The PDK used here is ASAP7 with modified .lib files: the timing, capacitance and power values were changed, while the .lef, .gds and wire RC files are unchanged. All results below are for the modified .lib, and differ from what the original PDK gives.

<file path="src/rtl/cache_switch_controller.sv">
// OS-initiated cache bank switch sequencer: freezes the pipeline, drains data-memory
// traffic, optionally flushes the outgoing bank, retargets the active bank, then releases.
module cache_switch_controller #(
    parameter int NUM_CACHES      = 2,
    parameter int ID_W            = 1,
    parameter int CNT_W           = 16,
    parameter int FLUSH_ON_SWITCH = 1,
    parameter int SETTLE_CYCLES   = 2
) (
    input  logic             clk,
    input  logic             reset,
    input  logic             switch_req,
    input  logic [ID_W-1:0]  switch_target,
    input  logic             d_mem_busy,
    input  logic             flush_done,
    output logic             flush_req,
    output logic [ID_W-1:0]  flush_bank,
    output logic             hold_pipeline,
    output logic [ID_W-1:0]  active_cache,
    output logic             switch_done,
    output logic             bad_target,
    output logic [CNT_W-1:0] switch_count
);

    typedef enum logic [2:0] {IDLE, DRAIN, FLUSH, SWAP, SETTLE, DONE} state_t;

    state_t          state;
    logic [ID_W-1:0] target_q;
    logic [3:0]      settle_cnt;

    // The outgoing bank is always the one still active while flushing.
    assign flush_bank = active_cache;

    // Outputs are set on the transitions into/out of states so they stay registered.
    always_ff @(posedge clk or negedge reset) begin
        if (!reset) begin
            state         <= IDLE;
            target_q      <= '0;
            settle_cnt    <= '0;
            active_cache  <= '0;
            switch_count  <= '0;
            flush_req     <= 1'b0;
            hold_pipeline <= 1'b0;
            switch_done   <= 1'b0;
            bad_target    <= 1'b0;
        end else begin
            switch_done <= 1'b0;
            bad_target  <= 1'b0;
            case (state)
                IDLE: begin
                    if (switch_req) begin
                        if (32'(switch_target) >= $unsigned(NUM_CACHES)) begin
                            bad_target <= 1'b1;
                        end else if (switch_target == active_cache) begin
                            switch_done <= 1'b1;
                        end else begin
                            target_q      <= switch_target;
                            hold_pipeline <= 1'b1;
                            state         <= DRAIN;
                        end
                    end
                end
                DRAIN: begin
                    if (!d_mem_busy) begin
                        if (FLUSH_ON_SWITCH != 0) begin
                            flush_req <= 1'b1;
                            state     <= FLUSH;
                        end else begin
                            state <= SWAP;
                        end
                    end
                end
                FLUSH: begin
                    if (flush_done) begin
                        flush_req <= 1'b0;
                        state     <= SWAP;
                    end
                end
                SWAP: begin
                    active_cache <= target_q;
                    settle_cnt   <= 4'(SETTLE_CYCLES);
                    if (SETTLE_CYCLES == 0) begin
                        hold_pipeline <= 1'b0;
                        switch_done   <= 1'b1;
                        state         <= DONE;
                    end else begin
                        state <= SETTLE;
                    end
                end
                SETTLE: begin
                    settle_cnt <= settle_cnt - 4'd1;
                    if (settle_cnt <= 4'd1) begin
                        hold_pipeline <= 1'b0;
                        switch_done   <= 1'b1;
                        state         <= DONE;
                    end
                end
                DONE: begin
                    switch_count <= switch_count + 1'b1;
                    state        <= IDLE;
                end
                default: state <= IDLE;
            endcase
        end
    end

endmodule

</file>
<file path="config.mk">
export PLATFORM = asap7
export DESIGN_NAME = cache_switch_controller
export DESIGN_NICKNAME = d
export VERILOG_FILES = /design/src/rtl/cache_switch_controller.sv
export SDC_FILE = /design/constraint.sdc
export NUM_CORES = 1
export LEC_CHECK = 0
export BC_NLDM_LIB_FILES = /design/modified/asap7sc7p5t_AO_RVT_FF_nldm_211120.lib /design/modified/asap7sc7p5t_INVBUF_RVT_FF_nldm_220122.lib /design/modified/asap7sc7p5t_OA_RVT_FF_nldm_211120.lib /design/modified/asap7sc7p5t_SIMPLE_RVT_FF_nldm_211120.lib /design/modified/asap7sc7p5t_SEQ_RVT_FF_nldm_220123.lib
export BUFFER_PORTS_ARGS = -buffer_cell BUFx4_ASAP7_75t_R
export CAP_MARGIN = 10
export CORE_ASPECT_RATIO = 0.5
export CORE_UTILIZATION = 50
export CORNER = BC
export DETAILED_ROUTE_END_ITERATION = 8
export GPL_TIMING_DRIVEN = 0
export PLACE_DENSITY = 0.71
export SYNTH_ARGS = -nofsm -noshare
export SYNTH_HDL_FRONTEND = slang
export SYNTH_SLANG_ARGS = --single-unit
</file>
<file path="constraint.sdc">
# times in ps, capacitances in fF
create_clock -name clk -period 405 [get_ports clk]
set_input_delay 20.25 -clock clk [delete_from_list [all_inputs] [get_ports clk]]
set_output_delay 20.25 -clock clk [all_outputs]
set_load 3 [all_outputs]
</file>
<file path="asap7_excerpts/config.mk">
# Some lines of asap7/config.mk
# A value set with ?= is a default, which the design's own settings replace.
export DONT_USE_CELLS          = *x1p*_ASAP7* *xp*_ASAP7*
export DONT_USE_CELLS          += SDF* ICG*
export PLACE_DENSITY ?= 0.60
export MIN_ROUTING_LAYER       ?= M2
export MIN_CLK_ROUTING_LAYER   ?= M4
export MAX_ROUTING_LAYER       ?= M7
</file>
<file path="asap7_excerpts/tech.lef">
# Some lines of asap7/lef/asap7_tech_1x_201209.lef
LAYER M1
  TYPE ROUTING ;
  DIRECTION VERTICAL ;
  PITCH 0.036 ;
  WIDTH 0.018 ;
END M1
LAYER M2
  TYPE ROUTING ;
  DIRECTION HORIZONTAL ;
  WIDTH 0.018 ;
  PITCH 0.045 0.036 ;
END M2
LAYER M3
  TYPE ROUTING ;
  DIRECTION VERTICAL ;
  PITCH 0.036 ;
  WIDTH 0.018 ;
END M3
LAYER M4
  TYPE ROUTING ;
  DIRECTION HORIZONTAL ;
  PITCH 0.048 ;
  WIDTH 0.024 ;
END M4
LAYER M5
  TYPE ROUTING ;
  DIRECTION VERTICAL ;
  PITCH 0.048 ;
  WIDTH 0.024 ;
END M5
LAYER M6
  TYPE ROUTING ;
  DIRECTION HORIZONTAL ;
  PITCH 0.064 ;
  WIDTH 0.032 ;
END M6
LAYER M7
  TYPE ROUTING ;
  DIRECTION VERTICAL ;
  PITCH 0.064 ;
  WIDTH 0.032 ;
  TYPE ROUTING ;
  DIRECTION VERTICAL ;
END M7
# Some lines of asap7/lef/asap7sc7p5t_28_R_1x_220121a.lef
SITE asap7sc7p5t
  CLASS CORE ;
  SIZE 0.054 BY 0.270 ;
END asap7sc7p5t
</file>
<file path="asap7_excerpts/setRC.tcl">
# Some lines of asap7/setRC.tcl
# Resistance in kohm and capacitance in fF, per um of wire. Final timing uses extracted values instead.
set_layer_rc -layer M2 -resistance 4.62311E-02 -capacitance 1.84542E-01
set_layer_rc -layer M3 -resistance 3.63251E-02 -capacitance 1.53955E-01
set_layer_rc -layer M4 -resistance 2.03083E-02 -capacitance 1.89434E-01
set_layer_rc -layer M5 -resistance 1.93005E-02 -capacitance 1.71593E-01
set_layer_rc -layer M6 -resistance 1.18619E-02 -capacitance 1.76146E-01
set_layer_rc -layer M7 -resistance 1.25311E-02 -capacitance 1.47030E-01
set_wire_rc -signal -resistance 3.23151E-02 -capacitance 1.73323E-01
set_wire_rc -clock -resistance 5.13971E-02 -capacitance 1.44549E-01
</file>
<file path="asap7_excerpts/modified/cells.lib">
/* Modified .lib (not the original ASAP7 values) */
/* Excerpt of the modified library that the flow read. Cells: for some kinds of gate, the type with
   the most total area after synthesis of the first run. Some cells of the worst setup path after
   layout of the first run are included. Some of that path's arcs have their delay table, with only
   the index points near the path's slews and loads. The other tables are samples, cut to their
   first index points. All files have the units and conditions of the first. Other cells, attributes
   and tables are omitted. */
/* /design/modified/asap7sc7p5t_AO_RVT_FF_nldm_211120.lib (modified) */
library (asap7sc7p5t_AO_RVT_FF_nldm_211120) {
  delay_model : table_lookup;
  capacitive_load_unit (1,ff);
  leakage_power_unit : "1pW";
  time_unit : "1ps";
  voltage_unit : "1V";
  nom_voltage : 0.77;
  lu_table_template (delay_template_7x7_x1) {
    variable_1 : input_net_transition;
    variable_2 : total_output_net_capacitance;
  }
  cell (AO21x1_ASAP7_75t_R) {
    area : 0.08748;
    leakage_power () {
      value : 144.347;
    }
    pin (Y) {
      direction : output;
      function : "(A1 * A2) + (B)";
      max_capacitance : 46.08;
      timing () {
        related_pin : "A1";
        timing_sense : positive_unate;
        timing_type : combinational;
        cell_rise (delay_template_7x7_x1) {
          index_1 ("5, 10, 20");
          index_2 ("0.72, 1.44");
          values ( \
            "13.5361, 16.0332", \
            "14.4999, 17.0011", \
            "16.0956, 18.6426" \
          );
        }
      }
    }
    pin (A1) {
      direction : input;
      capacitance : 0.508407;
    }
    pin (A2) {
      direction : input;
      capacitance : 0.520022;
    }
    pin (B) {
      direction : input;
      capacitance : 0.52026;
    }
  }
}
/* /design/modified/asap7sc7p5t_INVBUF_RVT_FF_nldm_220122.lib (modified) */
library (asap7sc7p5t_INVBUF_RVT_FF_nldm_211120) {
  lu_table_template (delay_template_7x7_x1) {
    variable_1 : input_net_transition;
    variable_2 : total_output_net_capacitance;
  }
  power_lut_template (power_template_7x7_x1) {
    variable_1 : input_transition_time;
    variable_2 : total_output_net_capacitance;
  }
  cell (BUFx2_ASAP7_75t_R) {
    area : 0.0729;
    leakage_power () {
      value : 79.1505;
    }
    pin (Y) {
      direction : output;
      function : "A";
      max_capacitance : 92.16;
    }
    pin (A) {
      direction : input;
      capacitance : 0.478945;
    }
  }
  cell (BUFx6f_ASAP7_75t_R) {
    area : 0.1458;
    pin (Y) {
      direction : output;
      function : "A";
      max_capacitance : 184.32;
      timing () {
        related_pin : "A";
        timing_sense : positive_unate;
        timing_type : combinational;
        cell_fall (delay_template_7x7_x1) {
          index_1 ("10, 20, 40");
          index_2 ("5.76, 11.52, 23.04");
          values ( \
            "17.5314, 20.7616, 26.4386", \
            "21.1591, 24.3301, 30.0039", \
            "26.4303, 29.7484, 35.5446" \
          );
        }
      }
    }
    pin (A) {
      direction : input;
      capacitance : 1.10652;
    }
  }
  cell (INVx1_ASAP7_75t_R) {
    area : 0.04374;
    leakage_power () {
      value : 26.093;
    }
    pin (Y) {
      direction : output;
      function : "!A";
      max_capacitance : 46.08;
      timing () {
        related_pin : "A";
        timing_sense : negative_unate;
        timing_type : combinational;
        cell_rise (delay_template_7x7_x1) {
          index_1 ("5, 10, 20");
          index_2 ("0.72, 1.44, 2.88");
          values ( \
            "5.40546, 7.46082, 11.4855", \
            "6.94372, 9.21103, 13.2176", \
            "9.12066, 12.1323, 16.878" \
          );
        }
      }
      internal_power () {
        related_pin : "A";
        rise_power (power_template_7x7_x1) {
          index_1 ("5, 10");
          index_2 ("0.72, 1.44, 2.88");
          values ( \
            "0.154553, 0.159175, 0.162968", \
            "0.148808, 0.15159, 0.154405" \
          );
        }
      }
    }
    pin (A) {
      direction : input;
      capacitance : 0.642693;
    }
  }
}
/* /design/modified/asap7sc7p5t_OA_RVT_FF_nldm_211120.lib (modified) */
library (asap7sc7p5t_OA_RVT_FF_nldm_211120) {
  lu_table_template (delay_template_7x7_x1) {
    variable_1 : input_net_transition;
    variable_2 : total_output_net_capacitance;
  }
  cell (OAI21x1_ASAP7_75t_R) {
    area : 0.11664;
    leakage_power () {
      value : 107.142;
    }
    pin (Y) {
      direction : output;
      function : "(!A1 * !A2) + (!B)";
      max_capacitance : 46.08;
      timing () {
        related_pin : "A1";
        timing_sense : negative_unate;
        timing_type : combinational;
        cell_rise (delay_template_7x7_x1) {
          index_1 ("5, 10, 20");
          index_2 ("0.72, 1.44");
          values ( \
            "7.31914, 9.15844", \
            "8.76434, 10.5748", \
            "11.1762, 13.4155" \
          );
        }
      }
    }
    pin (A1) {
      direction : input;
      capacitance : 1.17725;
    }
    pin (A2) {
      direction : input;
      capacitance : 1.02497;
    }
    pin (B) {
      direction : input;
      capacitance : 1.30995;
    }
  }
}
/* /design/modified/asap7sc7p5t_SIMPLE_RVT_FF_nldm_211120.lib (modified) */
library (asap7sc7p5t_SIMPLE_RVT_FF_nldm_250407) {
  lu_table_template (delay_template_7x7) {
    variable_1 : input_net_transition;
    variable_2 : total_output_net_capacitance;
  }
  power_lut_template (power_template_7x7) {
    variable_1 : input_transition_time;
    variable_2 : total_output_net_capacitance;
  }
  cell (AND2x2_ASAP7_75t_R) {
    area : 0.08748;
    cell_leakage_power : 155.362;
    leakage_power () {
      value : 155.362;
    }
    pin (Y) {
      direction : output;
      function : "(A * B)";
      max_capacitance : 92.16;
      timing () {
        related_pin : "A";
        timing_sense : positive_unate;
        timing_type : combinational;
        cell_rise (delay_template_7x7) {
          index_1 ("5, 10, 20");
          index_2 ("1.44, 2.88");
          values ( \
            "23.7489, 27.8154", \
            "25.334, 29.3967", \
            "28.1631, 32.2472" \
          );
        }
      }
    }
    pin (A) {
      direction : input;
      capacitance : 0.441111;
    }
    pin (B) {
      direction : input;
      capacitance : 0.450069;
    }
  }
  cell (NAND2x1_ASAP7_75t_R) {
    area : 0.08748;
    cell_leakage_power : 123.409;
    leakage_power () {
      value : 123.409;
    }
    pin (Y) {
      direction : output;
      function : "(!A) + (!B)";
      max_capacitance : 46.08;
      timing () {
        related_pin : "A";
        timing_sense : negative_unate;
        timing_type : combinational;
        cell_rise (delay_template_7x7) {
          index_1 ("5, 10");
          index_2 ("0.72, 1.44, 2.88");
          values ( \
            "7.44474, 9.36691, 13.1033", \
            "9.01822, 10.9519, 14.7137" \
          );
        }
      }
    }
    pin (A) {
      direction : input;
      capacitance : 1.01424;
    }
    pin (B) {
      direction : input;
      capacitance : 1.01572;
    }
  }
  cell (NOR2x1_ASAP7_75t_R) {
    area : 0.08748;
    cell_leakage_power : 64.2221;
    leakage_power () {
      value : 64.2221;
    }
    pin (Y) {
      direction : output;
      function : "(!A * !B)";
      max_capacitance : 46.08;
      timing () {
        related_pin : "A";
        timing_sense : negative_unate;
        timing_type : combinational;
        cell_rise (delay_template_7x7) {
          index_1 ("5, 10, 20");
          index_2 ("0.72, 1.44");
          values ( \
            "7.61952, 9.74092", \
            "8.98815, 11.1773", \
            "10.7514, 13.3614" \
          );
        }
      }
    }
    pin (A) {
      direction : input;
      capacitance : 0.81708;
    }
    pin (B) {
      direction : input;
      capacitance : 0.828143;
    }
  }
  cell (OR3x1_ASAP7_75t_R) {
    area : 0.08748;
    cell_leakage_power : 84.4558;
    leakage_power () {
      value : 84.4558;
    }
    pin (Y) {
      direction : output;
      function : "(A) + (B) + (C)";
      max_capacitance : 46.08;
    }
    pin (A) {
      direction : input;
      capacitance : 0.529493;
    }
    pin (B) {
      direction : input;
      capacitance : 0.496681;
    }
    pin (C) {
      direction : input;
      capacitance : 0.523477;
    }
  }
  cell (OR5x1_ASAP7_75t_R) {
    area : 0.11664;
    pin (Y) {
      direction : output;
      function : "(A) + (B) + (C) + (D) + (E)";
      max_capacitance : 46.08;
      timing () {
        related_pin : "E";
        timing_sense : positive_unate;
        timing_type : combinational;
        cell_fall (delay_template_7x7) {
          index_1 ("10, 20");
          index_2 ("2.88, 5.76");
          values ( \
            "56.1296, 67.852", \
            "58.1302, 69.835" \
          );
        }
      }
    }
    pin (A) {
      direction : input;
      capacitance : 0.459545;
    }
    pin (B) {
      direction : input;
      capacitance : 0.423207;
    }
    pin (C) {
      direction : input;
      capacitance : 0.421584;
    }
    pin (D) {
      direction : input;
      capacitance : 0.421913;
    }
    pin (E) {
      direction : input;
      capacitance : 0.454936;
    }
  }
  cell (TIEHIx1_ASAP7_75t_R) {
    area : 0.04374;
    cell_leakage_power : 1.01187;
    leakage_power () {
      value : 1.01187;
    }
    pin (H) {
      direction : output;
      function : "1";
    }
  }
  cell (XNOR2x1_ASAP7_75t_R) {
    area : 0.17496;
    pin (Y) {
      direction : output;
      function : "(A * B) + (!A * !B)";
      max_capacitance : 46.08;
      timing () {
        related_pin : "B";
        timing_sense : non_unate;
        timing_type : combinational;
        cell_rise (delay_template_7x7) {
          index_1 ("10, 20, 40");
          index_2 ("0.72, 1.44");
          values ( \
            "12.5244, 15.3014", \
            "15.0951, 18.3368", \
            "18.9318, 22.8149" \
          );
        }
      }
    }
    pin (A) {
      direction : input;
      capacitance : 1.31135;
    }
    pin (B) {
      direction : input;
      capacitance : 1.32541;
    }
  }
  cell (XNOR2x2_ASAP7_75t_R) {
    area : 0.16038;
    cell_leakage_power : 188.325;
    leakage_power () {
      value : 188.325;
    }
    pin (Y) {
      direction : output;
      function : "(A * B) + (!A * !B)";
      max_capacitance : 92.16;
      internal_power () {
        related_pin : "B";
        rise_power (power_template_7x7) {
          index_1 ("5, 10");
          index_2 ("1.44, 2.88, 5.76");
          values ( \
            "1.58876, 1.61384, 1.63511", \
            "1.57358, 1.59716, 1.61974" \
          );
        }
      }
    }
    pin (A) {
      direction : input;
      capacitance : 0.844147;
    }
    pin (B) {
      direction : input;
      capacitance : 0.791185;
    }
  }
}
/* /design/modified/asap7sc7p5t_SEQ_RVT_FF_nldm_220123.lib (modified) */
library (asap7sc7p5t_SEQ_RVT_FF_nldm_220123) {
  lu_table_template (delay_template_7x7) {
    variable_1 : input_net_transition;
    variable_2 : total_output_net_capacitance;
  }
  power_lut_template (passive_power_template_7x1) {
    variable_1 : input_transition_time;
  }
  cell (DFFASRHQNx1_ASAP7_75t_R) {
    area : 0.37908;
    leakage_power () {
      value : 154.444;
    }
    pin (QN) {
      direction : output;
      function : "IQN";
      max_capacitance : 46.08;
      timing () {
        related_pin : "CLK";
        timing_sense : non_unate;
        timing_type : rising_edge;
        cell_fall (delay_template_7x7) {
          index_1 ("20, 40");
          index_2 ("1.44, 2.88, 5.76");
          values ( \
            "64.9222, 74.0937, 88.0585", \
            "70.935, 80.0932, 94.0693" \
          );
        }
      }
    }
    pin (CLK) {
      direction : input;
      capacitance : 0.357238;
      internal_power () {
        when : "(!D * !RESETN * !SETN * !QN)";
        rise_power (passive_power_template_7x1) {
          index_1 ("5, 10, 20");
          values ( \
            "0.351225, 0.346143, 0.341221" \
          );
        }
      }
    }
    pin (D) {
      direction : input;
      capacitance : 0.442635;
    }
    pin (RESETN) {
      direction : input;
      capacitance : 0.570065;
    }
    pin (SETN) {
      direction : input;
      capacitance : 0.826767;
    }
    ff (IQN,IQNN) {
      clear : "!SETN";
      clocked_on : "CLK";
      next_state : "!D";
      preset : "!RESETN";
    }
  }
}
</file>
(results with the modified .lib)
== The excerpt's cells in the synthesized netlist of the first run ==
Cells by type
  DFFASRHQNx1: count 28, total area 10.614 µm²
  XNOR2x2: count 9, total area 1.443 µm²
  INVx1: count 27, total area 1.181 µm²
  XNOR2x1: count 5, total area 0.875 µm²
  OR3x1: count 8, total area 0.700 µm²
  OAI21x1: count 5, total area 0.583 µm²
  AND2x2: count 6, total area 0.525 µm²
  OR5x1: count 4, total area 0.467 µm²
  NAND2x1: count 5, total area 0.437 µm²
  BUFx2: count 5, total area 0.364 µm²
  AO21x1: count 4, total area 0.350 µm²
  BUFx6f: count 2, total area 0.292 µm²
  NOR2x1: count 3, total area 0.262 µm²
  TIEHIx1: count 1, total area 0.044 µm²
  other types (14): count 28, total area 3.047 µm²
  all cells: count 140, total area 21.185 µm²

== Worst setup path after layout of the first run, arc by arc ==
Extracted parasitics: loads include the wires, and delays are computed at the effective capacitance, not at the whole load.
Launch
  path type: reg2reg
  launch clock arrival: 40.5 ps
Arcs
  DFFASRHQNx1: pins CLK->QN, edge in and out rise->fall, wire delay to the input 0.0 ps, input slew 32.3 ps, load 2.99 fF, cell delay 78.2 ps
  OR3x1: pins B->Y, edge in and out fall->fall, wire delay to the input 0.4 ps, input slew 40.4 ps, load 0.72 fF, cell delay 35.9 ps
  OR5x1: pins E->Y, edge in and out fall->fall, wire delay to the input 0.1 ps, input slew 12.6 ps, load 3.13 fF, cell delay 57.5 ps
  BUFx6f: pins A->Y, edge in and out fall->fall, wire delay to the input 0.2 ps, input slew 34.3 ps, load 8.09 fF, cell delay 26.0 ps
  OR5x1: pins D->Y, edge in and out fall->fall, wire delay to the input 0.6 ps, input slew 13.6 ps, load 1.39 fF, cell delay 48.9 ps
  XNOR2x1: pins B->Y, edge in and out fall->rise, wire delay to the input 0.1 ps, input slew 21.5 ps, load 0.60 fF, cell delay 14.8 ps
End of the path
  data arrival time: 303.3 ps
  data required time: 430.9 ps
  slack: 127.5 ps

(results with the modified .lib)
==> run_results.csv, run 1 <==
group,metric,value,unit
timing,finalHoldViolCount,0,
timing,drv_slew,0,
drt,drt_iter0_drc,78,
setup_path,crit_fanout,10,
drt,wl_per_cell,1.43,µm
floorplan,start_util,53.7,%
logic_synthesis,ys_seq_area_share,50.1,%
timing,period_needed,277,ps
power,p_sw,117,µW
layout,num_antenna_cells,0,
logic_synthesis,synth_compound_area_share,9.70,%
clock_tree,cts.sinks,28,
drt,drc,0,
floorplan,io_pins,28,
timing,relSlewSlack,74.1,%
power,power.total,366,µW
clock_tree,post-cts-setup-buffers,0,
power,combinationalPowerShare,48.7,%
timing,tns,0,ps
logic_synthesis,synth_ff_type,"DFFASRHQNx1",
timing,fin_crit_sh,68.5,%
grt,grt_max_degree,29,
logic_synthesis,synth_comb_area_leader,"simple AND/OR/NAND/NOR gates",
floorplan,die_h,6.60,µm
drt,vias,1372,
clock_tree,cts_tree,"built",
place,place_inst,225,
power,p_per_area,13800,nW/µm²
power,ir_drop,3.49,mV
setup_path,end_kind,"flip-flop",
clock_tree,cts_buffers,3,
place,place_hpwl,263,µm
logic_synthesis,yosys_warnings,1,
layout,area_growth_syn_to_layout,25.7,%
grt,grt_pass1_wl,587,µm
clock_tree,clk_pin_slew,32,ps
grt,grt.total_usage,6.16,%
timing,finalSetupViolCount,0,
setup_path,cpPeakStageDelay,78,ps
logic_synthesis,ys_seq_elements,28,
clock_tree,cts.path.max_buffers,2,
drt,postRouteAntennaNets,0,
power,p_int,250,µW
floorplan,core_area,39.4,µm²
logic_synthesis,syn_area,21.2,µm²
place,portBuffers,26,
logic_synthesis,yosys.area_share.simple,19.0,%
logic_synthesis,synthXorXnorAreaFrac,11.7,%
logic_synthesis,synth_fa_ha_area_share,0,%
layout,layout-drive-gt1-share,32.8,%
logic_synthesis,synthArstFlopShare,100,%
setup_path,cp_slowest_cell,"DFFASRHQNx1",
floorplan,rows,16,
power,clkPwrFrac,12.3,%
power,power.leakage,15.3,nW
power,seq_power_share,39.0,%
setup_path,startpoint_type,"flip-flop",
drt,first_pass_iters,4,
timing,fin_ws,128,ps
drt,vias_per_cell,5.89,
hold_path,hold_path.class,"in2async",
run,max_cap_viol_count,0,
floorplan,die_x,11.2,µm
power,swShare,31.9,%
logic_synthesis,synthCells,140,
place,globalplace.congestion,0.541,
logic_synthesis,avgSynthCellArea,0.151,µm²
setup_path,path_common_cell,"OR5x1",
timing,rsz0062_at_grt,"no",
floorplan,die_area,74.0,µm²
timing,worst_slew_pin_slew,82.8,ps
layout,nets,208,
timing,fin_skew,3.28,ps
clock_tree,ctsResizeCount,0,
layout,fin_cells,233,
place,pre_cts_ws,131,ps
grt,gr-total-overflow,0,
timing,clock.fmax,3.60,GHz
setup_path,worst-setup-path-type,"reg2reg",
setup_path,crit_chain,"OR3x1 -> OR5x1 -> BUFx6f -> OR5x1 -> XNOR2x1",
drt,drt-total-wl,334,µm
clock_tree,cts-root-buf,"BUFx2",
logic_synthesis,synth_cell_type_count,28,
clock_tree,ctsHtreeMaxLevel,1,
clock_tree,worstSkewPairLatency,41,ps
grt,grt_pass1_vias,1395,
setup_path,crit_arrival,303,ps
setup_path,crit_required,431,ps
outcome,status,"completed",
synth_stat cells, drive strengths merged, types with 3 or more instances:
master,count,area (µm²)
AND4,3,0.306
XNOR2,14,2.32
OR4,7,0.758
OAI21,5,0.583
AND3,5,0.437
NAND2,5,0.437
DFFASRHQN,28,10.6
OR3,9,0.831
NOR2,3,0.262
BUF,7,0.656
INV,28,1.27
AND2,6,0.525
AO21,4,0.350
OR5,4,0.467
critical path, delay by kind of cell, from the launching register on:
family        cells  cell delay, ps
simple gates      3             142
buf+inv           1              26
xor+xnor          1              15
flops             1              78
flip-flops by register name, summed over array words and instances (netlist names):
name           count
flush_req          1
target_q           1
settle_cnt         4
hold_pipeline      1
switch_count      16
active_cache       1
switch_done        1
state              3
per-layer routing:
metal	up-vias	GRT usage (%)	wire length, µm
M1	539	-	-
M2	760	12.5	116
M3	56	13.1	172
M4	17	2.79	31
M5	0	1.75	13
M6	0	0	0
M7	-	0	0
power by group through the flow:
stage	clock [mW]	combinational [mW]	sequential [mW]
6_report	0.0452	0.178	0.143
5_1_grt	0.0492	0.186	0.145
4_1_cts	0.0459	0.180	0.143
3_5_place_dp	0	0.179	0.145
3_3_place_gp	0	0.177	0.145
2_1_floorplan	0	0.142	0.142
kinds of logic (layout without fill, tap and decap cells):
logic type,after synthesis,after routing
compound gates,18,18
xor+xnor,15,15
buf+inv,35,69
flops,28,28
other cells,2,29
simple gates,42,42
repair_timing:
action | CTS | global route
endpoints found under the setup margin | 0 | 0
hold buffers | 4 | 0
endpoints found under the hold margin | 30 | 0
per-stage QoR:
stage / util, % / instance area [µm²] / hold WS [ps]
finish: 67.6 / 26.6 / 5.58
global route: 67.6 / 26.6 / 3.47
CTS: 67.6 / 26.6 / 5.72
detailed placement: 65.8 / 26.0 / 21.8
global placement: 65.8 / 26.0 / 21.7
floorplan: - / 22.4 / -4.26
final timing paths:
| kind | start | end | slack, ps | cells past startpoint |
|---|---|---|---|---|
| min reg2reg | flush_req$_DFFE_PN0P_ | flush_req$_DFFE_PN0P_ | 55 | 1 |
| max | switch_count[1]$_DFFE_PN0P_ | switch_count[11]$_DFFE_PN0P_ | 128 | 5 |
| max in group asynchronous | reset | switch_count[2]$_DFFE_PN0P_ | 376 | 3 |
| min in group clk | switch_target | target_q$_DFFE_PN0P_ | 6 | 3 |
| max reg2reg | switch_count[1]$_DFFE_PN0P_ | switch_count[11]$_DFFE_PN0P_ | 128 | 5 |
| min | reset | settle_cnt[2]$_DFFE_PN0P_ | 6 | 3 |
final cells by class:
class | instances | area (µm²)
fillers | 260 | 12.8
flip-flops and latches | 28 | 10.6
multi-input cells | 75 | 8.56
repair buffers | 30 | 2.95
inverters | 28 | 1.27
tie cells | 29 | 1.27
well taps | 32 | 0.933
plain buffers | 7 | 0.656
clock buffers | 4 | 0.394
cells in the final DEF (no fill, tap or decap), drive strengths merged, types with 2 or more instances in the layout:
master,synthesis,layout
AND2,6,6
AND3,5,5
AND4,3,3
AO21,4,4
AO221,2,2
BUF,7,41
DFFASRHQN,28,28
INV,28,28
NAND2,5,5
NOR2,3,3
OA21,2,2
OA211,2,2
OAI21,5,5
OR3,9,9
OR4,7,7
OR5,4,4
TIEHI,1,28
XNOR2,14,14
No activity file was read; power rests on OpenSTA's default activity.
==> inputs of run 2 (changes only) <==
--- a/config.mk
+++ b/config.mk
@@ -13,7 +13,7 @@
 export CORNER = BC
 export DETAILED_ROUTE_END_ITERATION = 8
 export GPL_TIMING_DRIVEN = 0
-export PLACE_DENSITY = 0.71
+export PLACE_DENSITY = 0.73
 export SYNTH_ARGS = -nofsm -noshare
 export SYNTH_HDL_FRONTEND = slang
 export SYNTH_SLANG_ARGS = --single-unit
==> constraint.sdc (replaced) <==
# times in ps, capacitances in fF
create_clock -name clk -period 250 [get_ports clk]
set_input_delay 12.5 -clock clk [delete_from_list [all_inputs] [get_ports clk]]
set_output_delay 12.5 -clock clk [all_outputs]
set_load 3 [all_outputs]
(results with the modified .lib)
==> run_results.csv, run 2 (synthesized netlist as in run 1, its figures left out) <==
group,metric,value,unit
power,p_sw,193,µW
layout,top_regs,"switch_count (16), settle_cnt (4), state (3)",
drt,wl_m2,133,µm
timing,worst_slew_pin_slew,83.8,ps
clock_tree,worstSkewPairLatency,40,ps
place,portBuffers,26,
layout,utilization,69.9,%
run,max_cap_viol_count,0,
layout,layout-drive-gt1-share,36.3,%
layout,largest_register_ffs,16,
power,seq_power_share,37.2,%
clock_tree,clk_pin_slew,31,ps
layout,multiInputGateArea,8.56,µm²
timing,drv_slew,0,
timing,fin_ws,-12.3,ps
drt,m4_length,29,µm
clock_tree,cts.path.max_buffers,2,
timing,finalHoldViolCount,0,
setup_path,crit_fanout,8,
floorplan,rows,16,
grt,grt_pass1_vias,1412,
timing,relSlewSlack,73.8,%
clock_tree,cts.sinks,28,
power,p_int,418,µW
timing,period_needed,262,ps
power,power.leakage,16.5,nW
clock_tree,cts-root-buf,"BUFx2",
drt,postRouteAntennaNets,0,
timing,clock.fmax,3.81,GHz
floorplan,die_h,6.60,µm
setup_path,worst-setup-path-type,"reg2reg",
layout,largest_register,"switch_count",
setup_path,crit_arrival,287,ps
drt,first_pass_iters,3,
grt,gr-total-overflow,0,
power,p_per_area,22200,nW/µm²
floorplan,die_area,74.0,µm²
drt,vias,1469,
floorplan,die_x,11.2,µm
setup_path,crit_chain,"OR3x1 -> OR5x1 -> BUFx6f -> OR5x1 -> XNOR2x1",
place,globalplace.congestion,0.524,
setup_path,startpoint_type,"flip-flop",
setup_path,rr_startpoint,"switch_count[2]$_DFFE_PN0P_",
power,swShare,31.6,%
grt,grt_max_degree,29,
drt,wl_m3,169,µm
layout,seq_area,10.6,µm²
drt,drc,0,
power,clkPwrFrac,11.9,%
layout,nets,219,
layout,layout_common_cells,"DFFASRHQNx1 (28), TIEHIx1 (28), INVx1 (27)",
setup_path,cp_slowest_cell,"DFFASRHQNx1",
clock_tree,ctsHtreeMaxLevel,1,
grt,grt_pass1_wl,593,µm
setup_path,end_kind,"flip-flop",
layout,num_antenna_cells,0,
outcome,failed_checks,"negative setup slack",
power,ir_drop,6.47,mV
timing,rsz0062_at_grt,"yes",
power,power.total,611,µW
grt,grt.total_usage,6.18,%
drt,vias_per_cell,6.02,
clock_tree,cts_buffers,3,
clock_tree,cts_tree,"built",
setup_path,path_common_cell,"OR5x1",
power,combinationalPowerShare,51.0,%
drt,drt-total-wl,347,µm
layout,n_fill_cell,246,
layout,area_growth_syn_to_layout,30.1,%
outcome,status,"finished, violations left",
floorplan,start_util,53.7,%
floorplan,core_area,39.4,µm²
setup_path,cpPeakStageDelay,69,ps
setup_path,crit_required,275,ps
place,place_hpwl,252,µm
floorplan,io_pins,28,
timing,finalSetupViolCount,8,
hold_path,min_from,"flush_done",
clock_tree,ctsResizeCount,0,
hold_path,hold_path.class,"in2reg",
drt,drt_iter0_drc,37,
timing,fin_skew,2.99,ps
timing,fin_crit_sh,105,%
drt,wl_per_cell,1.42,µm
setup_path,critPathLaunch,"switch_count[2]$_DFFE_PN0P_",
run 2: cell types whose count changed in the layout (fill, tap and decap cells not counted):
cell	change
BUFx3	+9
BUFx2	+2
run 2: per-layer routing:
layer / vias to the layer above / GRT usage (%) / share of wire [%]
M2: 824 / 12.7 / 38
M3: 65 / 13.0 / 49
M7: - / 0 / 0
M1: 563 / - / -
M4: 17 / 2.68 / 8.4
M6: 0 / 0 / 0
M5: 0 / 1.81 / 4.0
run 2: area by class of cell:
type	count	area share, %
flip-flops and latches	28	38.5
multi-input cells	75	31.0
repair buffers	41	14.1
inverters	28	4.60
tie cells	29	4.60
well taps	32	3.38
plain buffers	7	2.38
clock buffers	4	1.43
run 2: repair_timing:
action | in CTS | in global routing
endpoints found under the setup margin | 9 | 11
hold buffers | 6 | 0
pin swaps | 1 | 2
hold endpoints to repair | 30 | 0
setup buffers | 6 | 3
run 2: power groups by stage:
stage / Combinational, mW / Clock [mW] / Sequential, mW
global placement: 0.287 / 0 / 0.235
global route: 0.324 / 0.0793 / 0.229
CTS: 0.307 / 0.0747 / 0.227
finish: 0.311 / 0.0725 / 0.227
floorplan: 0.230 / 0 / 0.231
detailed placement: 0.289 / 0 / 0.235
run 2: final timing paths:
kind,endpoint,slack (ps),cells past startpoint
setup / recovery,switch_count[11]$_DFFE_PN0P_,-12,5
hold / removal,flush_req$_DFFE_PN0P_,5,3
setup reg to reg,switch_count[11]$_DFFE_PN0P_,-12,5
hold reg to reg,flush_req$_DFFE_PN0P_,55,1
max in group asynchronous,switch_count[12]$_DFFE_PN0P_,212,4
min in group asynchronous,settle_cnt[2]$_DFFE_PN0P_,12,4
run 2: stage by stage:
step / worst slack, ps / hold slack (ps) / area (µm²) / TNS, ps / std cells
CTS: -11.3 / 4.54 / 27.3 / -42.3 / 241
floorplan: -7.67 / -12.0 / 22.4 / -18.2 / 167
global route: -16.0 / 2.46 / 27.6 / -79.3 / 244
detailed placement: -20.7 / 14.2 / 26.0 / -125 / 225
global placement: -20.1 / 13.8 / 26.0 / -120 / 225
finish: -12.3 / 5.32 / 27.6 / -43.0 / 244
run 2: worst max-delay path, delay by kind of cell (launching register included):
kind          cells  cell delay (ps)
buf+inv           1               25
flops             1               69
xor+xnor          1               15
simple gates      3              137
==> inputs of run 3 (changes only) <==
--- a/config.mk
+++ b/config.mk
@@ -13,7 +13,10 @@
 export CORNER = BC
 export DETAILED_ROUTE_END_ITERATION = 8
 export GPL_TIMING_DRIVEN = 0
+export HOLD_SLACK_MARGIN = 2.0
 export PLACE_DENSITY = 0.73
+export RECOVER_POWER = 25
+export SETUP_SLACK_MARGIN = 15.0
 export SYNTH_ARGS = -nofsm -noshare
 export SYNTH_HDL_FRONTEND = slang
 export SYNTH_SLANG_ARGS = --single-unit
(results with the modified .lib)
==> run_results.csv, run 3 (synthesized netlist as in run 1, its figures left out) <==
group,metric,value,unit
outcome,status,"finished, violations left",
outcome,failed_checks,"negative setup slack",
layout,largest_register,"switch_count",
drt,wl_per_cell,1.46,µm
drt,wl_m3,180,µm
run,max_cap_viol_count,0,
timing,relSlewSlack,73.9,%
drt,vias,1481,
timing,fin_skew,3.28,ps
layout,layout_common_cells,"DFFASRHQNx1 (28), TIEHIx1 (28), INVx1 (27)",
setup_path,cpPeakStageDelay,69,ps
floorplan,start_util,53.7,%
timing,timing.hold.ws,4.74,ps
timing,period_needed,261,ps
layout,layout-drive-gt1-share,36.0,%
drt,drt_iter0_drc,38,
clock_tree,cts.sinks,28,
clock_tree,ctsHtreeMaxLevel,1,
floorplan,core_area,39.4,µm²
floorplan,die_x,11.2,µm
timing,fin_crit_sh,105,%
setup_path,worst-setup-path-type,"reg2reg",
clock_tree,worstSkewPairLatency,42,ps
place,place_inst,225,
drt,postRouteAntennaNets,0,
grt,grt_max_degree,29,
setup_path,crit_fanout,8,
timing,rsz0062_at_grt,"yes",
drt,m4_length,35,µm
clock_tree,cts_buffers,3,
place,portBuffers,26,
drt,drt-total-wl,355,µm
floorplan,die_area,74.0,µm²
setup_path,critPathBufInv,1,
power,p_per_area,22200,nW/µm²
setup_path,end_kind,"flip-flop",
timing,drv_slew,0,
drt,drc,0,
clock_tree,cts_tree,"built",
floorplan,rows,16,
setup_path,crit_required,276,ps
drt,first_pass_iters,3,
grt,gr-total-overflow,0,
layout,largest_register_ffs,16,
drt,highest_layer,"M5",
grt,grt_pass1_wl,604,µm
layout,top_regs,"switch_count (16), settle_cnt (4), state (3)",
layout,fin_cells,243,
setup_path,crit_arrival,288,ps
power,power.total,610,µW
setup_path,path_delay_family,"simple AND/OR/NAND/NOR gates",
power,ir_drop,6.40,mV
grt,grt_pass1_vias,1428,
grt,grt.total_usage,6.43,%
setup_path,crit_chain,"OR3x1 -> OR5x1 -> BUFx6f -> OR5x1 -> XNOR2x1",
clock_tree,clk_pin_slew,34,ps
layout,area_growth_syn_to_layout,29.7,%
setup_path,cp_slowest_cell,"DFFASRHQNx1",
layout,num_antenna_cells,0,
drt,wl_m2,127,µm
timing,fin_ws,-11.3,ps
layout,n_fill_cell,215,
timing,finalSetupViolCount,8,
clock_tree,ctsResizeCount,0,
layout,nets,218,
timing,finalHoldViolCount,0,
place,globalplace.congestion,0.526,
clock_tree,cts-root-buf,"BUFx2",
power,power.leakage,16.4,nW
timing,clock.fmax,3.83,GHz
drt,vias_per_cell,6.09,
setup_path,path_common_cell,"OR5x1",
timing,worst_slew_pin_slew,83.7,ps
hold_path,hold_path.class,"in2reg",
floorplan,io_pins,28,
setup_path,startpoint_type,"flip-flop",
place,place_hpwl,263,µm
floorplan,die_h,6.60,µm
clock_tree,cts.path.max_buffers,2,
## run 3: cell count changes in the layout (fill, tap and decap cells not counted), sizes merged
cell and delta:
BUF -1
## run 3: final cells by class
type / count / area, µm² / area share (%)
plain buffers: 7 / 0.656 / 2.39
clock buffers: 4 / 0.394 / 1.43
inverters: 28 / 1.27 / 4.62
multi-input cells: 75 / 8.56 / 31.1
flip-flops and latches: 28 / 10.6 / 38.6
well taps: 32 / 0.933 / 3.40
tie cells: 29 / 1.27 / 4.62
repair buffers: 40 / 3.79 / 13.8
## run 3: report_power, final
part	leakage [nW]	switching (mW)	internal, mW
registers	2.45	0.0298	0.197
clock network	0.257	0.0416	0.0341
logic	13.7	0.124	0.183
## run 3: repair_timing
item | in CTS | in global routing
hold endpoints to repair | 30 | 0
hold buffers | 6 | 0
setup buffers | 7 | 1
pin swaps | 4 | 4
endpoints found under the setup margin | 12 | 12
## run 3: path summary, 6_finish.rpt
path                                        startpoint  slack (ps)                      endpoint  depth (start not counted)
min reg2reg                  hold_pipeline$_DFFE_PN0P_          55     hold_pipeline$_DFFE_PN0P_                          1
max reg2reg                switch_count[2]$_DFFE_PN0P_         -11  switch_count[11]$_DFFE_PN0P_                          5
min in group asynchronous                        reset          10      active_cache$_DFFE_PN0P_                          4
min                                         flush_done           5         flush_req$_DFFE_PN0P_                          3
max in group asynchronous                        reset         214   switch_count[4]$_DFFE_PN0P_                          4
max                        switch_count[2]$_DFFE_PN0P_         -11  switch_count[11]$_DFFE_PN0P_                          5
## run 3: per-layer routing
metal | GRT usage [%] | vias to the layer above
M7 | 0 | -
M6 | 0 | 0
M5 | 1.51 | 0
M4 | 3.07 | 20
M3 | 13.7 | 76
M2 | 13.1 | 823
M1 | - | 562
## run 3: worst min-delay path, cell delays in order
cell	delay (ps)
BUFx4	17
AND3x1	31
OAI21x1	7
## run 3: per-stage QoR
step	util, %	setup TNS (ps)	setup slack (ps)	area, µm²
finish	69.7	-49.0	-11.3	27.5
global placement	65.8	-119	-20.0	26.0
floorplan	-	-17.1	-7.44	22.4
CTS	69.5	-57.2	-13.0	27.4
global route	69.7	-102	-16.6	27.5
detailed placement	65.8	-129	-21.0	26.0
